### src/rtl/execute_branch_resolver_if.sv
// Branch-resolve / predictor-update / redirect channel between execute and fetch.
// The resolver takes the master view; the pipeline environment takes the slave view.
interface execute_branch_resolver_if #(
    parameter int CNT_W = 16
);
    logic             iFLUSH;
    logic             iBR_VALID;
    logic [31:0]      iBR_INST_ADDR;
    logic             iBR_PREDICT;
    logic             iBR_HIT;
    logic [31:0]      iBR_PREDICT_ADDR;
    logic             iBR_JUMP;
    logic [31:0]      iBR_TARGET;
    logic             oBUSY;
    logic             oJUMP_STB;
    logic             oJUMP_PREDICT;
    logic             oJUMP_HIT;
    logic             oJUMP_JUMP;
    logic [31:0]      oJUMP_ADDR;
    logic [31:0]      oJUMP_INST_ADDR;
    logic             oFLUSH;
    logic             oREDIRECT_VALID;
    logic [31:0]      oREDIRECT_ADDR;
    logic             iREDIRECT_ACK;
    logic [CNT_W-1:0] oBRANCH_COUNT;
    logic [CNT_W-1:0] oMISS_COUNT;

    modport master (
        input  iFLUSH, iBR_VALID, iBR_INST_ADDR, iBR_PREDICT, iBR_HIT,
               iBR_PREDICT_ADDR, iBR_JUMP, iBR_TARGET, iREDIRECT_ACK,
        output oBUSY, oJUMP_STB, oJUMP_PREDICT, oJUMP_HIT, oJUMP_JUMP,
               oJUMP_ADDR, oJUMP_INST_ADDR, oFLUSH, oREDIRECT_VALID,
               oREDIRECT_ADDR, oBRANCH_COUNT, oMISS_COUNT
    );

    modport slave (
        output iFLUSH, iBR_VALID, iBR_INST_ADDR, iBR_PREDICT, iBR_HIT,
               iBR_PREDICT_ADDR, iBR_JUMP, iBR_TARGET, iREDIRECT_ACK,
        input  oBUSY, oJUMP_STB, oJUMP_PREDICT, oJUMP_HIT, oJUMP_JUMP,
               oJUMP_ADDR, oJUMP_INST_ADDR, oFLUSH, oREDIRECT_VALID,
               oREDIRECT_ADDR, oBRANCH_COUNT, oMISS_COUNT
    );
endinterface

### src/rtl/execute_branch_resolver.sv
// End-of-execute branch resolver: predictor update strobe, mispredict flush/redirect
// sequencing and saturating hit/miss statistics.
module execute_branch_resolver #(
    parameter int CNT_W = 16
) (
    input  logic iCLOCK,
    input  logic inRESET,
    input  logic iRESET_SYNC,
    execute_branch_resolver_if.master bus
);
    typedef enum logic [1:0] {IDLE, FLUSH, REDIRECT} state_t;

    state_t           state_reg;
    logic             jump_stb_reg;
    logic             jump_predict_reg;
    logic             jump_hit_reg;
    logic             jump_jump_reg;
    logic [31:0]      jump_addr_reg;
    logic [31:0]      jump_inst_addr_reg;
    logic             flush_reg;
    logic             redirect_valid_reg;
    logic [31:0]      redirect_addr_reg;
    logic [CNT_W-1:0] branch_count_reg;
    logic [CNT_W-1:0] miss_count_reg;

    logic             accept;
    logic             mispredict;
    logic [31:0]      redirect_addr_next;

    // Anything seen while not IDLE, or alongside an external flush, is wrong-path.
    assign accept = bus.iBR_VALID && (state_reg == IDLE) && !bus.iFLUSH;

    assign mispredict = (bus.iBR_JUMP != bus.iBR_PREDICT) ||
                        (bus.iBR_JUMP && bus.iBR_PREDICT &&
                         (bus.iBR_TARGET != bus.iBR_PREDICT_ADDR));

    assign redirect_addr_next = bus.iBR_JUMP ? bus.iBR_TARGET
                                             : bus.iBR_INST_ADDR + 32'd4;

    always_ff @(posedge iCLOCK or negedge inRESET) begin
        if (!inRESET) begin
            state_reg          <= IDLE;
            jump_stb_reg       <= 1'b0;
            jump_predict_reg   <= 1'b0;
            jump_hit_reg       <= 1'b0;
            jump_jump_reg      <= 1'b0;
            jump_addr_reg      <= '0;
            jump_inst_addr_reg <= '0;
            flush_reg          <= 1'b0;
            redirect_valid_reg <= 1'b0;
            redirect_addr_reg  <= '0;
            branch_count_reg   <= '0;
            miss_count_reg     <= '0;
        end else if (iRESET_SYNC) begin
            state_reg          <= IDLE;
            jump_stb_reg       <= 1'b0;
            jump_predict_reg   <= 1'b0;
            jump_hit_reg       <= 1'b0;
            jump_jump_reg      <= 1'b0;
            jump_addr_reg      <= '0;
            jump_inst_addr_reg <= '0;
            flush_reg          <= 1'b0;
            redirect_valid_reg <= 1'b0;
            redirect_addr_reg  <= '0;
            branch_count_reg   <= '0;
            miss_count_reg     <= '0;
        end else begin
            // Update channel and statistics run independently of the FSM.
            jump_stb_reg <= accept;
            if (accept) begin
                jump_predict_reg   <= bus.iBR_PREDICT;
                jump_hit_reg       <= bus.iBR_HIT;
                jump_jump_reg      <= bus.iBR_JUMP;
                jump_addr_reg      <= bus.iBR_TARGET;
                jump_inst_addr_reg <= bus.iBR_INST_ADDR;
                if (branch_count_reg != {CNT_W{1'b1}})
                    branch_count_reg <= branch_count_reg + 1'b1;
                if (mispredict && (miss_count_reg != {CNT_W{1'b1}}))
                    miss_count_reg <= miss_count_reg + 1'b1;
            end

            if (bus.iFLUSH) begin
                state_reg          <= IDLE;
                flush_reg          <= 1'b0;
                redirect_valid_reg <= 1'b0;
            end else begin
                case (state_reg)
                    IDLE: begin
                        flush_reg          <= 1'b0;
                        redirect_valid_reg <= 1'b0;
                        if (accept && mispredict) begin
                            redirect_addr_reg <= redirect_addr_next;
                            flush_reg         <= 1'b1;
                            state_reg         <= FLUSH;
                        end
                    end
                    FLUSH: begin
                        flush_reg          <= 1'b0;
                        redirect_valid_reg <= 1'b1;
                        state_reg          <= REDIRECT;
                    end
                    REDIRECT: begin
                        if (bus.iREDIRECT_ACK) begin
                            redirect_valid_reg <= 1'b0;
                            state_reg          <= IDLE;
                        end
                    end
                    default: begin
                        flush_reg          <= 1'b0;
                        redirect_valid_reg <= 1'b0;
                        state_reg          <= IDLE;
                    end
                endcase
            end
        end
    end

    assign bus.oBUSY           = (state_reg != IDLE);
    assign bus.oJUMP_STB       = jump_stb_reg;
    assign bus.oJUMP_PREDICT   = jump_predict_reg;
    assign bus.oJUMP_HIT       = jump_hit_reg;
    assign bus.oJUMP_JUMP      = jump_jump_reg;
    assign bus.oJUMP_ADDR      = jump_addr_reg;
    assign bus.oJUMP_INST_ADDR = jump_inst_addr_reg;
    assign bus.oFLUSH          = flush_reg;
    assign bus.oREDIRECT_VALID = redirect_valid_reg;
    assign bus.oREDIRECT_ADDR  = redirect_addr_reg;
    assign bus.oBRANCH_COUNT   = branch_count_reg;
    assign bus.oMISS_COUNT     = miss_count_reg;
endmodule

### src/flat_wrapper.sv
// flat-port wrapper written by rule: the top's interface ports become plain ports
module execute_branch_resolver_flat 
#(
    parameter int CNT_W = 16
)
  (iCLOCK, inRESET, iRESET_SYNC, bus_iFLUSH, bus_iBR_VALID, bus_iBR_INST_ADDR, bus_iBR_PREDICT, bus_iBR_HIT, bus_iBR_PREDICT_ADDR, bus_iBR_JUMP, bus_iBR_TARGET, bus_iREDIRECT_ACK, bus_oBUSY, bus_oJUMP_STB, bus_oJUMP_PREDICT, bus_oJUMP_HIT, bus_oJUMP_JUMP, bus_oJUMP_ADDR, bus_oJUMP_INST_ADDR, bus_oFLUSH, bus_oREDIRECT_VALID, bus_oREDIRECT_ADDR, bus_oBRANCH_COUNT, bus_oMISS_COUNT);
  execute_branch_resolver_if #(.CNT_W(CNT_W)) bus_i ();
  input  logic iCLOCK;
  input  logic inRESET;
  input  logic iRESET_SYNC;
  input wire logic [$bits(bus_i.iFLUSH)-1:0] bus_iFLUSH;
  input wire logic [$bits(bus_i.iBR_VALID)-1:0] bus_iBR_VALID;
  input wire logic [$bits(bus_i.iBR_INST_ADDR)-1:0] bus_iBR_INST_ADDR;
  input wire logic [$bits(bus_i.iBR_PREDICT)-1:0] bus_iBR_PREDICT;
  input wire logic [$bits(bus_i.iBR_HIT)-1:0] bus_iBR_HIT;
  input wire logic [$bits(bus_i.iBR_PREDICT_ADDR)-1:0] bus_iBR_PREDICT_ADDR;
  input wire logic [$bits(bus_i.iBR_JUMP)-1:0] bus_iBR_JUMP;
  input wire logic [$bits(bus_i.iBR_TARGET)-1:0] bus_iBR_TARGET;
  input wire logic [$bits(bus_i.iREDIRECT_ACK)-1:0] bus_iREDIRECT_ACK;
  output wire logic [$bits(bus_i.oBUSY)-1:0] bus_oBUSY;
  output wire logic [$bits(bus_i.oJUMP_STB)-1:0] bus_oJUMP_STB;
  output wire logic [$bits(bus_i.oJUMP_PREDICT)-1:0] bus_oJUMP_PREDICT;
  output wire logic [$bits(bus_i.oJUMP_HIT)-1:0] bus_oJUMP_HIT;
  output wire logic [$bits(bus_i.oJUMP_JUMP)-1:0] bus_oJUMP_JUMP;
  output wire logic [$bits(bus_i.oJUMP_ADDR)-1:0] bus_oJUMP_ADDR;
  output wire logic [$bits(bus_i.oJUMP_INST_ADDR)-1:0] bus_oJUMP_INST_ADDR;
  output wire logic [$bits(bus_i.oFLUSH)-1:0] bus_oFLUSH;
  output wire logic [$bits(bus_i.oREDIRECT_VALID)-1:0] bus_oREDIRECT_VALID;
  output wire logic [$bits(bus_i.oREDIRECT_ADDR)-1:0] bus_oREDIRECT_ADDR;
  output wire logic [$bits(bus_i.oBRANCH_COUNT)-1:0] bus_oBRANCH_COUNT;
  output wire logic [$bits(bus_i.oMISS_COUNT)-1:0] bus_oMISS_COUNT;
  assign bus_i.iFLUSH = bus_iFLUSH;
  assign bus_i.iBR_VALID = bus_iBR_VALID;
  assign bus_i.iBR_INST_ADDR = bus_iBR_INST_ADDR;
  assign bus_i.iBR_PREDICT = bus_iBR_PREDICT;
  assign bus_i.iBR_HIT = bus_iBR_HIT;
  assign bus_i.iBR_PREDICT_ADDR = bus_iBR_PREDICT_ADDR;
  assign bus_i.iBR_JUMP = bus_iBR_JUMP;
  assign bus_i.iBR_TARGET = bus_iBR_TARGET;
  assign bus_i.iREDIRECT_ACK = bus_iREDIRECT_ACK;
  assign bus_oBUSY = bus_i.oBUSY;
  assign bus_oJUMP_STB = bus_i.oJUMP_STB;
  assign bus_oJUMP_PREDICT = bus_i.oJUMP_PREDICT;
  assign bus_oJUMP_HIT = bus_i.oJUMP_HIT;
  assign bus_oJUMP_JUMP = bus_i.oJUMP_JUMP;
  assign bus_oJUMP_ADDR = bus_i.oJUMP_ADDR;
  assign bus_oJUMP_INST_ADDR = bus_i.oJUMP_INST_ADDR;
  assign bus_oFLUSH = bus_i.oFLUSH;
  assign bus_oREDIRECT_VALID = bus_i.oREDIRECT_VALID;
  assign bus_oREDIRECT_ADDR = bus_i.oREDIRECT_ADDR;
  assign bus_oBRANCH_COUNT = bus_i.oBRANCH_COUNT;
  assign bus_oMISS_COUNT = bus_i.oMISS_COUNT;
  execute_branch_resolver #(.CNT_W(CNT_W)) u_core (.iCLOCK(iCLOCK), .inRESET(inRESET), .iRESET_SYNC(iRESET_SYNC), .bus(bus_i));
endmodule
### config.mk
export PLATFORM = ihp-sg13g2
export DESIGN_NAME = execute_branch_resolver_flat
export DESIGN_NICKNAME = d
export VERILOG_FILES = /design/src/rtl/execute_branch_resolver_if.sv /design/src/rtl/execute_branch_resolver.sv /design/src/flat_wrapper.sv
export SDC_FILE = /design/constraint.sdc
export NUM_CORES = 1
export LEC_CHECK = 0
export BUFFER_PORTS_ARGS = -buffer_cell sg13g2_buf_2
export CAP_MARGIN = 25
export CELL_PAD_IN_SITES_DETAIL_PLACEMENT = 2
export CELL_PAD_IN_SITES_GLOBAL_PLACEMENT = 2
export CORE_MARGIN = 22
export CORE_UTILIZATION = 30
export DETAILED_ROUTE_END_ITERATION = 6
export PLACE_DENSITY = 0.83
export SYNTH_ARGS = -nofsm -noshare
export SYNTH_HDL_FRONTEND = slang
export SYNTH_SLANG_ARGS = --single-unit
### constraint.sdc
create_clock -name iCLOCK -period 1.4 [get_ports iCLOCK]
set_input_delay 0.21 -clock iCLOCK [delete_from_list [all_inputs] [get_ports iCLOCK]]
set_output_delay 0.21 -clock iCLOCK [all_outputs]
set_load 0.01 [all_outputs]
==> results.rst, run 1 <==
.. list-table::
   :header-rows: 1

   * - Metric
     - Value
   * - Result of the run
     - complete, but fails checks
   * - Violations in the final reports
     - fanout limit
   * - Reg-to-reg critical path startpoint
     - u_core.state_reg[0]
   * - Number of nets in the layout
     - between 1000 and 1500
   * - Number of antenna violations at the first check in global routing
     - 0
   * - Combined area of the multi-input logic cells
     - about 5300 sq um
   * - Filler cells
     - between 2000 and 3000
   * - Metal3 wire length
     - around 19 mm
   * - Flip-flop and latch area
     - around 6700 sq um
   * - Count of synthesis-stage warnings from yosys
     - 1
   * - Number of slew-limit violations in the final report
     - 0
   * - DIE HEIGHT
     - 251.4 microns
   * - Clock transition time at the flip-flop clock pins of the worst setup and hold paths
     - roughly 0.030 ns
   * - Number of placement rows
     - between 50 and 60
   * - Unrepaired setup endpoints after global routing
     - true
   * - Slowest cell on crit path
     - sg13g2_dfrbpq_2
   * - CTS tree
     - built
   * - Worst reg2reg endpoint
     - u_core.bus.oJUMP_INST_ADDR[19]
   * - Area of the core region
     - roughly 42000 sq um
   * - Aggregate global routing overflow
     - 0
   * - DRC violations left
     - 0
   * - Number of hold violations in the final report
     - 0
   * - Remaining antenna violation count
     - 0
   * - Max_slew headroom
     - 89.84%
   * - Arr. time, crit path
     - 1.57 ns
   * - Total wirelength of the detailed-routed design
     - 45.19 mm
   * - Period minus WS final
     - around 1.3 ns
   * - F_max
     - ~760 MHz
   * - Cell-internal power
     - between 9 and 10 mW
   * - Clock latency reported for the late side of the worst-skew pair
     - roughly 0.37 ns
   * - Most numerous cell on the critical path
     - sg13g2_buf_2
   * - Sw Pwr
     - 2.039 mW
   * - Max-capacitance violation count
     - 0
   * - Largest family of logic cells by synthesized area
     - simple AND/OR/NAND/NOR gates
   * - Hold Path Class
     - in -> reg
   * - Fraction of synthesized cell area in xor and xnor cells
     - 7.878%
   * - Detailed Place HPWL
     - 36.62 mm
   * - Endpoint required time on the critical path
     - 1.65 ns
   * - Synth-to-Final Area Change
     - 38.23%
   * - Total number of clock tree sinks
     - 136
   * - Root Buffer
     - sg13g2_buf_8
   * - Max rail drop VDD
     - between 0.01 and 0.015 V
   * - Final cell area excluding filler cells
     - 17830 sq um
   * - Post-synthesis mux area share
     - under 10%
   * - Total number of tap cells
     - 0
   * - Startpoint class of the critical path
     - flop
   * - Global routing usage summed across all routing layers
     - a little under a tenth
   * - Ports placed on the boundary
     - 240
   * - Least-Margin Pin Slew
     - about 0.25 ns
   * - Via count of the first global-routing pass
     - ~8000
   * - Origin of the worst min-delay path
     - bus_iBR_INST_ADDR[1]
   * - Syn_area_per_cell
     - roughly 16 sq um
   * - Starting utilization of the core area
     - a little under a third
   * - Number of I/O port buffers
     - 239
   * - Area share of the leading cell type in the synthesized netlist
     - between 50 and 60%
   * - Register share of total power
     - roughly half
   * - Critical path cell sequence
     - nor2_2, buf_2, inv_4, nor3_2, buf_2, nor2_2, buf_2, buf_1, a22oi_1, inv_1
   * - Wire length per cell after detailed routing
     - between 30 and 40 microns
   * - Number of library cell types mapped by synthesis
     - 31
   * - Internal reg-to-reg setup slack
     - 0.08 ns
   * - Main area contributors after synthesis
     - sg13g2_dfrbpq_1, sg13g2_xnor2_1, sg13g2_o21ai_1
   * - Slowest stage delay, CP
     - approximately 0.20 ns
   * - Full die area
     - approximately 63000 sq um
   * - Number of vias in the routed layout
     - around 7300
   * - First drt pass iteration count
     - 4
   * - Basic-gate share of the synthesized area counting and, or, nand and nor cells
     - ~17%
   * - Maximum buffer depth of the clock tree
     - 3
   * - Setup-failing EPs final
     - 0
   * - Largest area contributor in the synthesized netlist
     - sg13g2_dfrbpq_1
   * - Total nets after synthesis
     - between 800 and 900
   * - Sum of routed wire segments on Metal2
     - between 20 and 30 mm
   * - Sequential-to-total area share from yosys stat
     - between 50 and 60%
   * - Max-fanout violation count
     - 1
   * - GP Congestion
     - between 0.5 and 0.6
   * - Power per cell area
     - ~630 nW/um^2
   * - Global-route wire length before repair
     - between 60 and 70 mm
   * - Fraction of the cycle the final worst path needs
     - between 90% and 100%
   * - Hold endpoint
     - u_core.bus.oJUMP_INST_ADDR[1]
   * - Comb power frac
     - under 10%
   * - DR iter-0 viols
     - between 300 and 400
   * - Post-synthesis sequential element count
     - between 100 and 150
   * - Detailed-routed wire length on Metal4
     - approximately 950 microns
   * - Share of post-route cells with drive strength above 1
     - 29.60%
   * - H-tree levels
     - 5
   * - Maximum number of pins on one net before global-route repair
     - 17
   * - Cells after Synth
     - roughly 790
   * - Number of antenna diodes
     - 0
   * - Cell area after placement
     - around 16000 sq um
   * - Width of the chip
     - between 200 and 300 microns
   * - Detailed-route vias per instance
     - between 6 and 7
   * - Setup crit end kind
     - flop
   * - Summed instance area of the synthesized netlist
     - between 10000 and 15000 sq um
   * - Clk pwr share
     - between 40% and 50%
   * - Number of buffers created by CTS
     - between 40 and 50
   * - Complex-gate fraction of the synthesized area
     - 13.95%
   * - Worst-case reg-to-reg path depth
     - 10
   * - Worst Skew
     - about 0.0056 ns
   * - Switching portion of total power
     - ~18%
   * - Maximum fanout along the worst path
     - 8
   * - Critical path type
     - reg -> reg
   * - Post-route setup TNS
     - 0 ns
   * - Leakage
     - 1611 nW
   * - Number of cells traversed by the worst hold path
     - 3
cell type report:
cell class              count  area share, %
repair buffers            431          21.62
inverters                  86          2.656
multi-input cells         503          29.65
flip-flops and latches    136          37.39
clock inverters             8         0.2442
clock buffers              49          8.435
metal layers:
layer	part of all wire, %	vias up	track usage, %
Metal3	43	123	14.31
Metal1	-	3645	-
Metal5	0.033	-	0
Metal2	55	3550	24.73
Metal4	2.1	2	0
cells in the final DEF, fill, tap and decap left out, types with 15 or more instances in the layout:
cell               n
sg13g2_xnor2_1    60
sg13g2_a21oi_1    29
sg13g2_buf_16     16
sg13g2_nand4_1    28
sg13g2_buf_8      41
sg13g2_o21ai_1    86
sg13g2_nand2b_1   16
sg13g2_nor2b_1    47
sg13g2_buf_2     269
sg13g2_buf_4      15
sg13g2_nand3_1    15
sg13g2_buf_1     139
sg13g2_nor2_1     48
sg13g2_inv_1      93
sg13g2_nand2_1    22
sg13g2_a22oi_1    67
sg13g2_dfrbpq_1  133
critical path: cells and delay by family, from the launching register on:
kind	cells	cell delay (ns)
AO/OA/AOI/OAI	1	0.14
buffers and inverters	6	0.60
flip-flops	1	0.20
AND/OR/NAND/NOR	3	0.25
synthesized netlist by cell type (all sizes together):
library cell,count
xor2,10
a22oi,67
and4,9
nand4,28
nor3,18
inv,86
a221oi,2
dfrbpq,136
or2,4
mux2,9
buf,62
and2,5
a21oi,29
or3,3
o21ai,86
nand3,15
nand2,24
nor2b,47
xnor2,60
and3,6
nand2b,16
or4,1
nor4,12
nand3b,2
nor2,50
power by group through the flow:
stage	combinational [mW]	clock, mW	sequential [mW]
4_1_cts	0.839	4.93	5.46
5_1_grt	0.925	5.14	5.47
3_5_place_dp	0.826	0	5.51
2_1_floorplan	0.285	0	5.52
3_3_place_gp	0.796	0	5.50
6_report	0.844	4.90	5.47
through the flow:
stage          hold slack (ns)  utilization [%]  setup slack [ns]  total power [mW]  cells
2_1_floorplan           0.2973                -           0.04027             5.810    787
3_3_place_gp            0.2862            38.10           -0.3168             6.298   1147
3_5_place_dp            0.2926            38.10           -0.4051             6.331   1147
4_1_cts                0.02780            41.88         -0.002341             11.24   1206
5_1_grt                0.02707            42.23          -0.03032             11.54   1213
6_report               0.05186            42.23           0.07898             11.21   1213
logic make-up (layout without fill, tap and decap cells):
| family | Yosys count | after routing |
|---|---|---|
| simple gates | 240 | 240 |
| buf+inv | 148 | 574 |
| compound gates | 184 | 184 |
| flops | 136 | 136 |
| xor+xnor | 70 | 70 |
| mux | 9 | 9 |
repair_timing:
item / in CTS / in global routing
pin swaps: 1 / 9
resized for setup: 5 / 26
hold buffers: 0 / 0
endpoints found under the hold margin: 0 / 0
setup endpoints to repair: 45 / 114
setup buffers: 2 / 7
how the worst max path moves through the flow:
stage / startpoint / to / slack [ns] / cells after the start
6_report: u_core.state_reg[0] / u_core.bus.oJUMP_INST_ADDR[19] / 0.08 / 10
5_1_grt: u_core.state_reg[0] / u_core.bus.oMISS_COUNT[12] / -0.03 / 7
4_1_cts: u_core.state_reg[0] / u_core.bus.oMISS_COUNT[2] / -0.002 / 8
3_5_place_dp: bus_iBR_TARGET[0] / u_core.bus.oREDIRECT_ADDR[23] / -0.41 / 10
3_3_place_gp: bus_iBR_TARGET[0] / u_core.bus.oREDIRECT_ADDR[27] / -0.32 / 10
2_1_floorplan: bus_iBR_INST_ADDR[3] / u_core.bus.oREDIRECT_ADDR[28] / 0.04 / 9
(Power assumes the default switching activity.)
==> inputs of run 2 (changes only) <==
--- a/config.mk
+++ b/config.mk
@@ -13,6 +13,8 @@
 export CORE_UTILIZATION = 30
 export DETAILED_ROUTE_END_ITERATION = 6
 export PLACE_DENSITY = 0.83
+export SETUP_SLACK_MARGIN = 0.3
+export SLEW_MARGIN = 20
 export SYNTH_ARGS = -nofsm -noshare
 export SYNTH_HDL_FRONTEND = slang
 export SYNTH_SLANG_ARGS = --single-unit
==> results.rst, run 2 (same netlist as run 1, synthesis figures left out) <==
.. list-table::
   :header-rows: 1

   * - Metric
     - Value
   * - Result of the run
     - complete, but fails checks (unchanged)
   * - Violations in the final reports
     - fanout limit (unchanged)
   * - Period minus WS final
     - 1.371 ns (was 1.321 ns)
   * - Total power consumption of the routed design
     - 11.39 mW (was 11.21 mW)
   * - F_max
     - 729.6 MHz (was 757.0 MHz)
   * - Detailed-route vias per instance
     - 6.170 (was 6.035)
   * - Total wirelength of the detailed-routed design
     - 49.55 mm (was 45.19 mm)
   * - Max rail drop VDD
     - 0.01086 V (was 0.01128 V)
   * - Global routing usage summed across all routing layers
     - 9.914% (was 9.470%)
   * - Setup crit end kind
     - flop (unchanged)
   * - Final cell area excluding filler cells
     - 19230 sq um (was 17830 sq um)
   * - Number of buffers inserted for hold repair after clock tree synthesis
     - 0 (unchanged)
   * - Endpoint required time on the critical path
     - 1.63 ns (was 1.65 ns)
   * - Share of post-route cells with drive strength above 1
     - 34.25% (was 29.60%)
   * - Clock transition time at the flip-flop clock pins of the worst setup and hold paths
     - 0.03 ns (about the same)
   * - Max-fanout violation count
     - 1 (unchanged)
   * - Full die area
     - 63180 sq um (unchanged)
   * - Wire length per cell after detailed routing
     - 39.02 microns (was 37.26 microns)
   * - Clock latency reported for the late side of the worst-skew pair
     - 0.37 ns (about the same)
   * - Top cell family by delay on the critical path
     - simple AND/OR/NAND/NOR gates (was buffers and inverters)
   * - Number of hold violations in the final report
     - 0 (unchanged)
   * - Number of slew-limit violations in the final report
     - 0 (unchanged)
   * - H-tree levels
     - 5 (unchanged)
   * - Critical path cell sequence
     - and4_2, nand3_1, buf_1, buf_1, buf_2, or2_1, nand2_2, buf_2, o21ai_1, a21oi_1 (was nor2_2, buf_2, inv_4, nor3_2, buf_2, nor2_2, buf_2, buf_1, a22oi_1, inv_1)
   * - DIE HEIGHT
     - 251.4 microns (unchanged)
   * - Setup slack after placement
     - -0.2585 ns (was -0.4051 ns)
   * - Fraction of the cycle the final worst path needs
     - 97.90% (was 94.36%)
   * - CTS tree
     - built (unchanged)
   * - Slowest stage delay, CP
     - 0.22 ns (was 0.20 ns)
   * - Number of I/O port buffers
     - 239 (unchanged)
   * - Maximum fanout along the worst path
     - 4 (was 8)
   * - GP Congestion
     - 0.5480 (was 0.5598)
   * - Aggregate global routing overflow
     - 0 (unchanged)
   * - Number of antenna violations at the first check in global routing
     - 0 (unchanged)
   * - Maximum number of pins on one net before global-route repair
     - 17 (unchanged)
   * - Global-route wire length before repair
     - 68.26 mm (was 65.25 mm)
   * - DR iter-0 viols
     - 523 (was 383)
   * - Leakage
     - 1563 nW (was 1611 nW)
   * - Synth-to-Final Area Change
     - 49.09% (was 38.23%)
   * - Critical path type
     - reg -> reg (unchanged)
   * - Number of vias in the routed layout
     - 7836 (was 7320)
   * - Least-Margin Pin Slew
     - 0.2687 ns (was 0.2547 ns)
   * - Setup-failing EPs final
     - 0 (unchanged)
   * - Slowest cell on crit path
     - sg13g2_and4_2 (was sg13g2_dfrbpq_2)
   * - Maximum buffer depth of the clock tree
     - 3 (unchanged)
   * - Cell area after placement
     - 16290 sq um (was 16090 sq um)
   * - Number of placement rows
     - 54 (unchanged)
   * - Detailed Place HPWL
     - 37.06 mm (was 36.62 mm)
   * - Via count of the first global-routing pass
     - 8207 (was 7938)
   * - Starting utilization of the core area
     - 30.55% (unchanged)
   * - Hold Path Class
     - in -> reg (unchanged)
   * - Ports placed on the boundary
     - 240 (unchanged)
   * - Max_slew headroom
     - 89.28% (was 89.84%)
   * - Total number of tap cells
     - 0 (unchanged)
   * - Arr. time, crit path
     - 1.60 ns (was 1.57 ns)
   * - Max-capacitance violation count
     - 0 (unchanged)
   * - Highest-count cells in the layout ignoring fill and taps
     - sg13g2_buf_2, sg13g2_buf_1, sg13g2_dfrbpq_1, sg13g2_inv_1, sg13g2_o21ai_1 (unchanged)
   * - Unrepaired setup endpoints after global routing
     - true (unchanged)
   * - Worst Skew
     - 0.01007 ns (was 0.005553 ns)
   * - Number of nets in the layout
     - 1366 (was 1312)
   * - Placed Instances
     - 1141 (was 1147)
   * - Fin Hold WS
     - 0.03378 ns (was 0.05186 ns)
   * - DRC violations left
     - 0 (unchanged)
   * - Leading cell type in the layout, fill and taps excluded
     - sg13g2_buf_2 (unchanged)
   * - Remaining antenna violation count
     - 0 (unchanged)
   * - Final critical-path setup slack
     - 0.02944 ns (was 0.07898 ns)
   * - Non-filler instance count after layout
     - 1270 (was 1213)
   * - Core utilization of the finished layout
     - 45.54% (was 42.23%)
   * - Sum of buffers and inverters on the critical path
     - 4 (was 6)
   * - Root Buffer
     - sg13g2_buf_8 (unchanged)
   * - Total number of clock tree sinks
     - 136 (unchanged)
   * - Post-route setup TNS
     - 0 ns (unchanged)
   * - Number of buffers created by CTS
     - 49 (unchanged)
   * - Area of the core region
     - 42230 sq um (unchanged)
   * - First drt pass iteration count
     - 7 (was 4)
   * - Number of antenna diodes
     - 0 (unchanged)
   * - Width of the chip
     - 251.4 microns (unchanged)
   * - Startpoint class of the critical path
     - flop (unchanged)
   * - Power per cell area
     - 592.0 nW/um^2 (was 628.4 nW/um^2)
## run 2: changes by cell type in the layout (fill, tap and decap cells not counted), moves of 4 or more
| cell | previous run | this run |
|---|---|---|
| sg13g2_buf_1 | 139 | 166 |
| sg13g2_buf_16 | 16 | 27 |
| sg13g2_buf_2 | 269 | 263 |
| sg13g2_buf_8 | 41 | 65 |
| sg13g2_dfrbpq_1 | 133 | 116 |
| sg13g2_dfrbpq_2 | 3 | 20 |
| sg13g2_nand2_1 | 22 | 18 |
| sg13g2_nand2_2 | 2 | 6 |
| sg13g2_nor2_1 | 48 | 42 |
| sg13g2_nor2_2 | 2 | 8 |
| sg13g2_nor3_1 | 13 | 5 |
| sg13g2_nor3_2 | 5 | 13 |
## run 2: what timing repair did
| item | 4_1_cts | 5_1_grt |
|---|---|---|
| pin swaps | 71 | 43 |
| cloned | 0 | 0 |
| gates resized for setup | 61 | 55 |
| setup endpoints to repair | 113 | 132 |
| setup buffers | 39 | 30 |
## run 2: power by group
| group | internal, mW | switching (mW) |
|---|---|---|
| logic | 0.426 | 0.532 |
| clock network | 3.43 | 1.53 |
| registers | 5.42 | 0.0481 |
| total | 9.28 | 2.11 |
## run 2: worst paths after layout
kind | startpoint | endpoint | slack [ns] | depth (start not counted)
worst max register to register | u_core.bus.oMISS_COUNT[7] | u_core.bus.oMISS_COUNT[0] | 0.03 | 10
worst min register to register | u_core.bus.oJUMP_ADDR[24] | u_core.bus.oJUMP_ADDR[24] | 0.30 | 2
min in group asynchronous | inRESET | u_core.bus.oJUMP_INST_ADDR[14] | 0.23 | 2
worst min-delay path | bus_iBR_HIT | u_core.bus.oJUMP_HIT | 0.03 | 3
max in group asynchronous | inRESET | u_core.bus.oREDIRECT_ADDR[18] | 0.73 | 3
worst max-delay path | u_core.bus.oMISS_COUNT[7] | u_core.bus.oMISS_COUNT[0] | 0.03 | 10
## run 2: layer usage
metal | GRT usage (%) | up-vias | wire length (microns)
Metal1 | - | 3754 | -
Metal2 | 26.64 | 3895 | 28300
Metal3 | 14.39 | 178 | 20040
Metal4 | 0 | 9 | 1154
Metal5 | 0 | - | 60
## run 2: cell type report
class                   instances  area (sq um)
fillers                      2744         23000
multi-input cells             503          5432
flip-flops and latches        136          6699
clock buffers                  52          1526
repair buffers                485          5055
clock inverters                 8         43.55
inverters                      86         477.2
## run 2: tightest hold or removal path: cells and delay by family
family	cells	cell delay [ns]
buffers and inverters	2	0.09
AOI/OAI and AO/OA	1	0.07
==> inputs of run 3 (changes only) <==
==> constraint.sdc (replaced) <==
create_clock -name iCLOCK -period 1.4 [get_ports iCLOCK]
set_input_delay 0.07 -clock iCLOCK [delete_from_list [all_inputs] [get_ports iCLOCK]]
set_output_delay 0.07 -clock iCLOCK [all_outputs]
set_load 0.01 [all_outputs]
==> results.rst, run 3 (same netlist as run 1, synthesis figures left out) <==
.. list-table::
   :header-rows: 1

   * - Metric
     - Value
   * - Number of antenna diodes
     - 0 (unchanged)
   * - Core utilization of the finished layout
     - 46.74% (was 45.54%)
   * - Global-route wire length before repair
     - 71.21 mm (was 68.26 mm)
   * - Highest-count cells in the layout ignoring fill and taps
     - sg13g2_buf_2, sg13g2_buf_1, sg13g2_dfrbpq_1, sg13g2_inv_1, sg13g2_o21ai_1 (unchanged)
   * - Max_slew headroom
     - 89.69% (was 89.28%)
   * - Setup crit end kind
     - flop (unchanged)
   * - Wire length per cell after detailed routing
     - 40.14 microns (was 39.02 microns)
   * - Width of the chip
     - 251.4 microns (unchanged)
   * - Number of I/O port buffers
     - 239 (unchanged)
   * - Worst Skew
     - 0.01321 ns (was 0.01007 ns)
   * - Number of nets in the layout
     - 1381 (was 1366)
   * - Max-capacitance violation count
     - 0 (unchanged)
   * - Final cell area excluding filler cells
     - 19740 sq um (was 19230 sq um)
   * - GP Congestion
     - 0.5661 (was 0.5480)
   * - F_max
     - 793.2 MHz (was 729.6 MHz)
   * - Unrepaired setup endpoints after global routing
     - true (unchanged)
   * - CTS tree
     - built (unchanged)
   * - Leading cell type in the layout, fill and taps excluded
     - sg13g2_buf_2 (unchanged)
   * - Hold Path Class
     - in -> reg (unchanged)
   * - Slowest cell on crit path
     - sg13g2_dfrbpq_2 (was sg13g2_and4_2)
   * - Starting utilization of the core area
     - 30.55% (unchanged)
   * - Maximum buffer depth of the clock tree
     - 3 (unchanged)
   * - Area of the core region
     - 42230 sq um (unchanged)
   * - Critical path cell sequence
     - and4_1, nand3_1, nor3_2, buf_2, and3_1, mux2_1 (was and4_2, nand3_1, buf_1, buf_1, buf_2, or2_1, nand2_2, buf_2, o21ai_1, a21oi_1)
   * - Number of hold violations in the final report
     - 1 (was 0)
   * - Total number of tap cells
     - 0 (unchanged)
   * - First drt pass iteration count
     - 5 (was 7)
   * - Power per cell area
     - 587.6 nW/um^2 (was 592.0 nW/um^2)
   * - Total wirelength of the detailed-routed design
     - 51.50 mm (was 49.55 mm)
   * - DRC violations left
     - 0 (unchanged)
   * - Clock transition time at the flip-flop clock pins of the worst setup and hold paths
     - 0.03 ns (about the same)
   * - Startpoint class of the critical path
     - flop (unchanged)
   * - Number of placement rows
     - 54 (unchanged)
   * - Global routing usage summed across all routing layers
     - 10.36% (was 9.914%)
   * - Synth-to-Final Area Change
     - 53.00% (was 49.09%)
   * - Maximum fanout along the worst path
     - 4 (unchanged)
   * - Via count of the first global-routing pass
     - 8291 (was 8207)
   * - Setup-failing EPs final
     - 0 (unchanged)
   * - Max rail drop VDD
     - 0.01104 V (was 0.01086 V)
   * - Period minus WS final
     - 1.261 ns (was 1.371 ns)
   * - Maximum number of pins on one net before global-route repair
     - 17 (unchanged)
   * - Fin Hold WS
     - -0.03539 ns (was 0.03378 ns)
   * - Clock latency reported for the late side of the worst-skew pair
     - 0.38 ns (was 0.37 ns)
   * - Endpoint required time on the critical path
     - 1.66 ns (was 1.63 ns)
   * - Aggregate global routing overflow
     - 0 (unchanged)
   * - Total number of clock tree sinks
     - 136 (unchanged)
   * - Detailed-route vias per instance
     - 6.199 (was 6.170)
   * - Number of buffers created by CTS
     - 49 (unchanged)
   * - Slowest stage delay, CP
     - 0.19 ns (was 0.22 ns)
   * - Least-Margin Pin Slew
     - 0.2586 ns (was 0.2687 ns)
   * - Number of antenna violations at the first check in global routing
     - 0 (unchanged)
   * - DR iter-0 viols
     - 536 (was 523)
   * - Max-fanout violation count
     - 1 (unchanged)
   * - Violations in the final reports
     - hold timing, fanout limit (was fanout limit)
   * - Share of post-route cells with drive strength above 1
     - 33.13% (was 34.25%)
   * - Full die area
     - 63180 sq um (unchanged)
   * - Arr. time, crit path
     - 1.52 ns (was 1.60 ns)
   * - Ports placed on the boundary
     - 240 (unchanged)
   * - Remaining antenna violation count
     - 0 (unchanged)
   * - Number of vias in the routed layout
     - 7953 (was 7836)
   * - Root Buffer
     - sg13g2_buf_8 (unchanged)
   * - Number of slew-limit violations in the final report
     - 0 (unchanged)
   * - Fraction of the cycle the final worst path needs
     - 90.05% (was 97.90%)
   * - H-tree levels
     - 5 (unchanged)
   * - Cell area after placement
     - 15940 sq um (was 16290 sq um)
   * - Leakage
     - 1545 nW (was 1563 nW)
   * - Detailed Place HPWL
     - 35.09 mm (was 37.06 mm)
   * - Critical path type
     - reg -> reg (unchanged)
   * - DIE HEIGHT
     - 251.4 microns (unchanged)
   * - Result of the run
     - complete, but fails checks (unchanged)
[run 3: final cells by class]
type,instances,area [sq um]
fillers,2687,22490
flip-flops and latches,136,6702
repair buffers,500,5583
multi-input cells,503,5421
clock buffers,50,1511
inverters,86,475.4
clock inverters,8,43.55
[run 3: critical path, delay by kind of cell (launching register included)]
kind | cells | cell delay, ns
flip-flops | 1 | 0.19
buffers and inverters | 1 | 0.13
multiplexers | 1 | 0.16
AND/OR/NAND/NOR | 4 | 0.66
[run 3: worst paths after layout]
| kind | startpoint | endpoint | slack [ns] | cells past startpoint |
|---|---|---|---|---|
| setup / recovery | u_core.bus.oMISS_COUNT[2] | u_core.bus.oMISS_COUNT[10] | 0.14 | 6 |
| hold / removal | bus_iBR_TARGET[18] | u_core.bus.oREDIRECT_ADDR[18] | -0.04 | 3 |
| setup reg to reg | u_core.bus.oMISS_COUNT[2] | u_core.bus.oMISS_COUNT[10] | 0.14 | 6 |
| hold reg to reg | u_core.bus.oFLUSH | u_core.bus.oFLUSH | 0.30 | 2 |
| max in group asynchronous | inRESET | u_core.bus.oJUMP_INST_ADDR[28] | 0.50 | 4 |
| min in group asynchronous | inRESET | u_core.bus.oJUMP_INST_ADDR[10] | 0.36 | 2 |
[run 3: metrics by stage]
stage               TNS (ns)  total power, mW  cells  worst slack, ns
global route               0            11.90   1283          0.04281
CTS                        0            11.43   1259           0.1770
detailed placement    -7.366            6.311   1100          -0.2286
global placement      -3.662            6.284   1100          -0.1467
finish                     0            11.60   1283           0.1393
floorplan                  0            5.822    787           0.1903
[run 3: power breakdown]
| part | internal (mW) | switching [mW] |
|---|---|---|
| Combinational | 0.517 | 0.559 |
| Sequential | 5.42 | 0.0532 |
| Clock | 3.41 | 1.63 |
[run 3: timing repair]
item / in CTS / in global routing
setup endpoints to repair: 132 / 128
setup buffers: 38 / 24
hold endpoints to repair: 78 / 0
hold buffers: 63 / 0
resized for setup: 56 / 51
pin swaps: 55 / 90
[run 3: per-layer routing]
layer	vias to the layer above	global-route usage [%]	share of wire (%)	wire (microns)
Metal5	-	0	0	0
Metal4	0	0.1753	4.0	2067
Metal2	3946	28.09	56	28860
Metal1	3793	-	-	-
Metal3	214	14.69	40	20570
